### src/rtl/lfsr_pkg.sv
// Shared LFSR definitions: decoder FSM states, default polynomial, and the
// forward/reverse step functions used by both the encoder and the decoder.
package lfsr_pkg;

    typedef enum logic [1:0] {
        IDLE = 2'd0,
        RUN  = 2'd1,
        DONE = 2'd2
    } fsm_t;

    localparam int         LFSR_W    = 8;
    localparam logic [7:0] LFSR_TAPS = 8'hB8;
    localparam logic [7:0] LFSR_SEED = 8'h01;

    // Functions work on a fixed container width so any W up to MAX_W can share them.
    localparam int MAX_W = 32;

    // next = {s[w-2:0], ^(s & taps)}
    function automatic logic [MAX_W-1:0] lfsr_fwd(input logic [MAX_W-1:0] s,
                                                  input logic [MAX_W-1:0] taps,
                                                  input int               w);
        logic [MAX_W-1:0] n;
        logic             fb;
        n  = '0;
        fb = 1'b0;
        for (int i = 0; i < MAX_W; i++) begin
            if (i < w) fb = fb ^ (s[i] & taps[i]);
        end
        for (int i = 0; i < MAX_W; i++) begin
            if (i < w) n[i] = (i == 0) ? fb : s[i-1];
        end
        return n;
    endfunction

    // Exact inverse of lfsr_fwd; requires taps[w-1] set.
    function automatic logic [MAX_W-1:0] lfsr_rev(input logic [MAX_W-1:0] n,
                                                  input logic [MAX_W-1:0] taps,
                                                  input int               w);
        logic [MAX_W-1:0] p;
        logic             fb;
        p  = '0;
        fb = n[0];
        for (int i = 1; i < MAX_W; i++) begin
            if (i < w) begin
                p[i-1] = n[i];
                fb     = fb ^ (n[i] & taps[i-1]);
            end
        end
        p[w-1] = fb;
        return p;
    endfunction

endpackage

### src/rtl/lfsr_rev_step.sv
// Combinational single reverse step of a W-bit Fibonacci LFSR.
module lfsr_rev_step
    import lfsr_pkg::*;
#(
    parameter int           W    = LFSR_W,
    parameter logic [W-1:0] TAPS = LFSR_TAPS
) (
    input  logic [W-1:0] cur,
    output logic [W-1:0] prev
);

    logic [MAX_W-1:0] full;
    logic             unused_bits;

    assign full        = lfsr_rev(MAX_W'(cur), MAX_W'(TAPS), W);
    assign prev        = full[W-1:0];
    assign unused_bits = ^full;

endmodule

### src/rtl/lfsr_count_decoder.sv
// Converts an LFSR counter state into its binary step count from SEED by
// walking the LFSR backwards one step per clock.
module lfsr_count_decoder
    import lfsr_pkg::*;
#(
    parameter int           W    = LFSR_W,
    parameter logic [W-1:0] TAPS = LFSR_TAPS,
    parameter logic [W-1:0] SEED = LFSR_SEED
) (
    input  logic         CLK,
    input  logic         rstb,
    input  logic         start,
    input  logic [W-1:0] state_in,
    output logic         ready,
    output logic         done,
    output logic         err,
    output logic [W-1:0] count
);

    // Largest legal count (2^W-2); reaching it without hitting SEED means a non-maximal polynomial.
    localparam logic [W-1:0] CNT_LAST = {{(W-1){1'b1}}, 1'b0};

    fsm_t         state;
    logic [W-1:0] cur;
    logic [W-1:0] cnt;
    logic [W-1:0] prev;

    lfsr_rev_step #(
        .W    (W),
        .TAPS (TAPS)
    ) u_rev (
        .cur  (cur),
        .prev (prev)
    );

    assign ready = (state == IDLE);
    assign done  = (state == DONE);

    always_ff @(posedge CLK) begin
        if (rstb) begin
            state <= IDLE;
            cur   <= '0;
            cnt   <= '0;
            count <= '0;
            err   <= 1'b0;
        end else begin
            case (state)
                IDLE: begin
                    if (start) begin
                        cur   <= state_in;
                        cnt   <= '0;
                        err   <= 1'b0;
                        state <= RUN;
                    end
                end
                RUN: begin
                    if (cur == SEED) begin
                        count <= cnt;
                        err   <= 1'b0;
                        state <= DONE;
                    end else if (cur == '0) begin
                        count <= '0;
                        err   <= 1'b1;
                        state <= DONE;
                    end else if (cnt == CNT_LAST) begin
                        count <= '0;
                        err   <= 1'b1;
                        state <= DONE;
                    end else begin
                        cur <= prev;
                        cnt <= cnt + 1'b1;
                    end
                end
                DONE:    state <= IDLE;
                default: state <= IDLE;
            endcase
        end
    end

endmodule

### config.mk
export PLATFORM = ihp-sg13g2
export DESIGN_NAME = lfsr_count_decoder
export DESIGN_NICKNAME = d
export VERILOG_FILES = /design/src/rtl/lfsr_pkg.sv /design/src/rtl/lfsr_rev_step.sv /design/src/rtl/lfsr_count_decoder.sv
export SDC_FILE = /design/constraint.sdc
export NUM_CORES = 1
export LEC_CHECK = 0
export ABC_AREA = 1
export BUFFER_PORTS_ARGS = -buffer_cell sg13g2_buf_2
export CAP_MARGIN = 30
export CORE_MARGIN = 20
export CORE_UTILIZATION = 45
export CTS_BUF_LIST = sg13g2_buf_16
export DETAILED_ROUTE_END_ITERATION = 10
export GPL_TIMING_DRIVEN = 0
export PLACE_DENSITY = 0.7
export SETUP_SLACK_MARGIN = 0.5
export SLEW_MARGIN = 20
export SYNTH_ARGS = -nofsm -noshare
export SYNTH_HDL_FRONTEND = slang
export SYNTH_SLANG_ARGS = --single-unit
### constraint.sdc
create_clock -name CLK -period 1 [get_ports CLK]
set_input_delay 0.05 -clock CLK [delete_from_list [all_inputs] [get_ports CLK]]
set_output_delay 0.05 -clock CLK [all_outputs]
set_load 0.03 [all_outputs]
==> results of run 1 <==
==> layout by cell type (no fill, tap or decap) <==
master	count
xor2_1	1
inv_4	4
nand4_1	2
nor2b_1	8
nor2_2	22
nor3_2	5
buf_8	15
nor3_1	5
buf_16	8
a21oi_2	10
nor2_1	24
dfrbpq_1	10
a22oi_1	1
buf_1	26
nand3b_1	1
nand2_1	15
and2_1	2
xnor2_1	1
inv_1	13
inv_2	3
o21ai_1	2
tiehi	27
dfrbpq_2	17
buf_4	3
nand2_2	32
buf_2	21
nand3_1	8
a21oi_1	12
nand2b_1	2
==> synthesized netlist by cell type <==
master / n
nor2_1: 35
dfrbpq_1: 27
nand2_1: 25
a21oi_1: 22
nand2_2: 22
inv_1: 14
nor2_2: 11
nor3_1: 9
nand3_1: 8
nor2b_1: 8
buf_1: 4
inv_2: 3
and2_1: 2
buf_4: 2
buf_8: 2
nand2b_1: 2
nand4_1: 2
o21ai_1: 2
a22oi_1: 1
inv_4: 1
nand3b_1: 1
nor3_2: 1
tiehi: 1
xnor2_1: 1
xor2_1: 1
==> power by group through the flow <==
stage               Sequential, mW  Combinational (mW)  Clock (mW)
floorplan                     1.68               0.406           0
global placement              1.66               0.548           0
detailed placement            1.67               0.573           0
CTS                           1.65               0.802        1.06
global route                  1.67               0.975        1.10
finish                        1.66               0.905        1.04
==> registers in the layout, indices dropped and copies added, names as in the netlist <==
signal / cells
cnt: 8
state: 2
cur: 8
err: 1
count: 8
==> worst max-delay path, delay by kind of cell (launching register included) <==
family,cells,cell delay [ns]
and+or+nand+nor,7,0.48
buffers and inverters,4,0.34
DFF,1,0.18
==> per-stage QoR <==
step                      utilization, %  setup TNS [ns]  setup slack (ns)  hold WS (ns)  instance area, um^2
after floorplan                        -               0            0.0495         0.109                 3150
after global placement              55.1           -1.27            -0.100         0.232                 3340
after detailed placement            55.9           -4.65            -0.383         0.239                 3390
after CTS                           68.3          -0.500           -0.0564        0.0947                 4140
after global routing                71.8           -3.84            -0.234         0.122                 4350
final                               71.8           -1.61            -0.138         0.127                 4350
==> timing repair <==
action | CTS | global route
pin swaps | 10 | 11
cloned | 0 | 0
endpoints found under the hold margin | 0 | 0
setup endpoints to repair | 30 | 36
setup buffers | 29 | 3
gates resized for setup | 54 | 33
==> how the worst min path moves through the flow <==
| stage | from | end | slack, ns |
|---|---|---|---|
| global route | rstb | count[3] | 0.12 |
| finish | rstb | count[1] | 0.13 |
| floorplan | rstb | count[1] | 0.11 |
| global placement | rstb | count[1] | 0.23 |
| CTS | rstb | count[2] | 0.09 |
| detailed placement | rstb | count[2] | 0.24 |
==> layer usage <==
layer	vias up	part of all wire, %	track usage (%)
Metal3	38	39	8.79
Metal4	0	3.3	0
Metal2	707	58	16.5
Metal5	-	0	0
Metal1	834	-	-
==> logic make-up after synthesis <==
logic type	share of synthesized area, %
buf+inv	7.36
other cells	0.249
simple gates	38.1
compound gates	7.85
xor+xnor	0.998
flops	45.4
==> cell type report <==
type                    instances  area, um^2
plain buffers                   8         125
clock buffers                   5         227
clock inverters                 2        10.9
fillers                       278        1710
inverters                      18         125
multi-input cells             153        1530
flip-flops and latches         27        1350
tie cells                      27         196
repair buffers                 60         787
==> run metrics, run 1 <==
status=complete, but fails checks; failing checks=negative setup slack; Num CTS Buffers=5; total number of H-tree levels=2; Die ar.=14,500 um^2; Slew HR=89.5%; Metal3 routed WL=2510 um; HPWL Detailed=4060 um; Seq pwr share=46.1%; Fin. Hold Viols=0; Syn Inst Count=207; final RePlAce weighted congestion=0.463; CTS clock-pin slew for the worst setup and hold paths=0.02 ns; WS Path Type=reg2reg; startpoint types=flip-flop; DRC=0; max-slew violations=0; Worst-Skew Late Latency=0.13 ns; setup ws final=-0.138 ns; clock skew=0.00110 ns; Hold WC Path Type=in2reg; ANT nets after route=0; reported leakage power=145 nW; worst setup path start=cur[1]; P&R area growth vs syn=49.5%; worst vdd rail ir drop=6.03 mV; Synthesis Warnings=1; Clock Power Share=28.9%; area leader, netlist=dfrbpq_1; first-pass GRT wire length=9810 um; period utilisation layout=114%; GRT Util Overall=6.08%; Setup crit end=cnt[0]; Sw Pwr=0.820 mW; clk root buf=buf_16; GR Overflow Total=0; flop2flop setup slack=-0.14 ns; Net Sw Frac=22.7%; Design Power=3.61 mW; unrepaired setup endpoints after global routing=yes; WHS Path Cells=2; Die X=120 um; FP Rows=20; Synth area leaders=dfrbpq_1, nor2_1, nand2_2, a21oi_1, nand2_1; max-fanout violation count=0; Arr. time, crit path=1.15 ns; PwrDens=829 nW/um^2; Mapped Avg Cell Area=14.1 um^2; Vias=1,579; Initial Utilization=48.0%; fmax=879 MHz; clock sink count=27; RR Endpoint=cnt[0]; total core area=6060 um^2; Slew @ Worst Pin=0.264 ns; Metal2 WL=3720 um; DP Cell Count=261; Port Buffer Count=21; sequential element share of the synthesized area=45.4%; DRT iter0 DRCs=92; max cap viols=0; number of global-route vias before repair=1,551; Metal4 wire len=213 um; DR WL/cell=21.5 um; IO Pins=22; CP Cell Sequence=nor2_2, inv_2, nor2_2, nand2_2, nand3_1, buf_4, nand2_2, buf_8, buf_1, nand2_1, and2_1; Max Buffers Root-to-Sink=2; DR vias/cell=5.26; Worst path max stage delay=0.18 ns; CP Capture Type=flip-flop; Int Pwr=2.79 mW; Post-Layout Cell Count=300; Die Ht=120 um; share of post-route cells with drive strength above 1=46.7%; CP max-delay cell=dfrbpq_2; Worst R2R Start=cur[1]; Cell variety after synth=25; Register-to-Register Path Depth=11; # setup viols final=25; data required time of the worst path=1.02 ns; Yosys reg bits=27; Gate power share=25.1%; Final nets=311; largest net degree at the start of global routing=9; initial antenna violation count=0; Mapped Area=2910 um^2; # diodes=0; routed wire length=6440 um; hold buffers post-CTS=0; Tap Cells=0; drt pass-1 iters=4; minimum clock period=1.14 ns; crit path max fanout=4; CTS tree=done; top cell type's share of synthesized area=45.4%
Power figures use the tool's default switching activity.
==> run 2, diff against run 1 <==
--- a/config.mk
+++ b/config.mk
@@ -13,6 +13,7 @@
 export CTS_BUF_LIST = sg13g2_buf_16
 export DETAILED_ROUTE_END_ITERATION = 10
 export GPL_TIMING_DRIVEN = 0
+export MAX_ROUTING_LAYER = Metal4
 export PLACE_DENSITY = 0.7
 export SETUP_SLACK_MARGIN = 0.5
 export SLEW_MARGIN = 20
==> run metrics, run 2 (synthesis results as in run 1) <==
largest registers=cnt x8, count x8, cur x8; first-pass GRT wire length=9830 um (+0.22%); Tap Cells=0 (unchanged); minimum clock period=1.13 ns (-0.00307 ns); Worst-Skew Late Latency=0.13 ns (about the same); max-fanout violation count=0 (unchanged); max cap viols=0 (unchanged); IO Pins=22 (unchanged); Fin. Hold Viols=0 (unchanged); period utilisation layout=113% (-0.31 points); Slew HR=89.7% (+0.20 points); unrepaired setup endpoints after global routing=yes; max-slew violations=0 (unchanged); clock skew=0.00112 ns (+0.0000210 ns); DR WL/cell=21.6 um (+0.47%); number of global-route vias before repair=1,568 (+1.1%); Die X=120 um (unchanged); most common cell after layout, fill and taps aside=nand2_2; Hold Worst Slack=0.130 ns (+0.00232 ns); GR Overflow Total=0 (unchanged); final RePlAce weighted congestion=0.567 (+22%); Post-Place Cell Area=3390 um^2 (unchanged); fmax=881 MHz (+0.27%); # setup viols final=25 (unchanged); ANT nets after route=0 (unchanged); data required time of the worst path=1.02 ns (about the same); share of post-route cells with drive strength above 1=46.7% (unchanged); CTS clock-pin slew for the worst setup and hold paths=0.02 ns (about the same); reported leakage power=145 nW (unchanged); Final Util=71.8% (unchanged); crit path max fanout=4 (unchanged); Slew @ Worst Pin=0.259 ns (-0.00496 ns); largest net degree at the start of global routing=9 (unchanged); initial antenna violation count=0 (unchanged); WS Path Type=reg2reg; Die Ht=120 um (unchanged); drt pass-1 iters=4 (unchanged); clk root buf=buf_16; setup ws final=-0.135 ns (+0.00307 ns); most frequent cells in the layout=nand2_2, tiehi, buf_1; Num CTS Buffers=5 (unchanged); CP Capture Type=flip-flop; DRC=0 (unchanged); GRT Util Overall=8.48% (+2.4 points); failing checks=negative setup slack; Final nets=311 (unchanged); Vias=1,572 (-0.44%); Initial Utilization=48.0% (unchanged); fill cell total of the finished layout=278 (unchanged); Fin Setup TNS=-1.67 ns (-0.0562 ns); Port Buffer Count=21 (unchanged); # diodes=0 (unchanged); total number of H-tree levels=2 (unchanged); Max Buffers Root-to-Sink=2 (unchanged); DRT iter0 DRCs=70 (-24%); status=complete, but fails checks; Die ar.=14,500 um^2 (unchanged); total core area=6060 um^2 (unchanged); worst vdd rail ir drop=6.01 mV (-0.27%); startpoint types=flip-flop; FP Rows=20 (unchanged); clock sink count=27 (unchanged); CTS tree=done; HPWL Detailed=4060 um (unchanged); routed wire length=6470 um (+0.47%); P&R area growth vs syn=49.5% (unchanged); DR vias/cell=5.24 (-0.44%); PwrDens=829 nW/um^2 (about the same); Arr. time, crit path=1.15 ns (about the same); post-route cell area=4350 um^2 (unchanged); Hold WC Path Type=in2reg
==> run 2: cell counts in the layout (fill, tap and decap cells not counted) <==
No cell type changed its count.
==> run 2: stage by stage <==
step                      setup slack, ns  power, mW  std cells
after floorplan                    0.0495       2.08        233
final                              -0.135       3.61        300
after global placement             -0.100       2.21        254
after CTS                         -0.0564       3.51        297
after global routing               -0.234       3.74        300
after detailed placement           -0.383       2.24        261
==> run 2: final cells by class <==
| cell class | count | area [um^2] | area share [%] |
|---|---|---|---|
| buffer | 8 | 125 | 2.88 |
| clock buffer | 5 | 227 | 5.21 |
| clock inverter | 2 | 10.9 | 0.250 |
| inverter | 18 | 125 | 2.88 |
| multi-input combinational | 153 | 1530 | 35.1 |
| sequential | 27 | 1350 | 31.1 |
| tie | 27 | 196 | 4.50 |
| timing repair buffer | 60 | 787 | 18.1 |
==> run 2: routing by layer <==
layer | GRT usage, % | vias up | routed length (um)
Metal2 | 16.5 | 699 | 3750
Metal5 | - | - | 0
Metal3 | 8.79 | 36 | 2510
Metal1 | - | 837 | -
Metal4 | 0 | 0 | 216
==> run 2: worst max-delay path: stages (launching register included) <==
cell and delay [ns]:
dfrbpq_2 0.18, nor2_2 0.08, inv_2 0.04, nor2_2 0.06
nand2_2 0.05, nand3_1 0.04, buf_4 0.09, nand2_2 0.11
buf_8 0.12, buf_1 0.09, nand2_1 0.05, and2_1 0.09
==> run 2: final timing paths <==
kind                 start  endpoint  slack, ns  cells after the start
setup / recovery    cur[1]    cnt[0]      -0.13                     11
hold / removal        rstb  count[1]       0.13                      2
setup reg to reg    cur[1]    cnt[0]      -0.13                     11
hold reg to reg   count[0]  count[0]       0.31                      2
==> run 2: report_power, final <==
group	total (mW)	switching, mW	internal [mW]
clock network	1.04	0.306	0.734
registers	1.66	0.0567	1.60
logic	0.904	0.457	0.448
total	3.61	0.819	2.79
==> run 2: what timing repair did <==
item / CTS / global route
setup buffers: 29 / 3
hold buffers: 0 / 0
setup endpoints to repair: 30 / 36
pin swaps: 10 / 11
resized for setup: 54 / 33
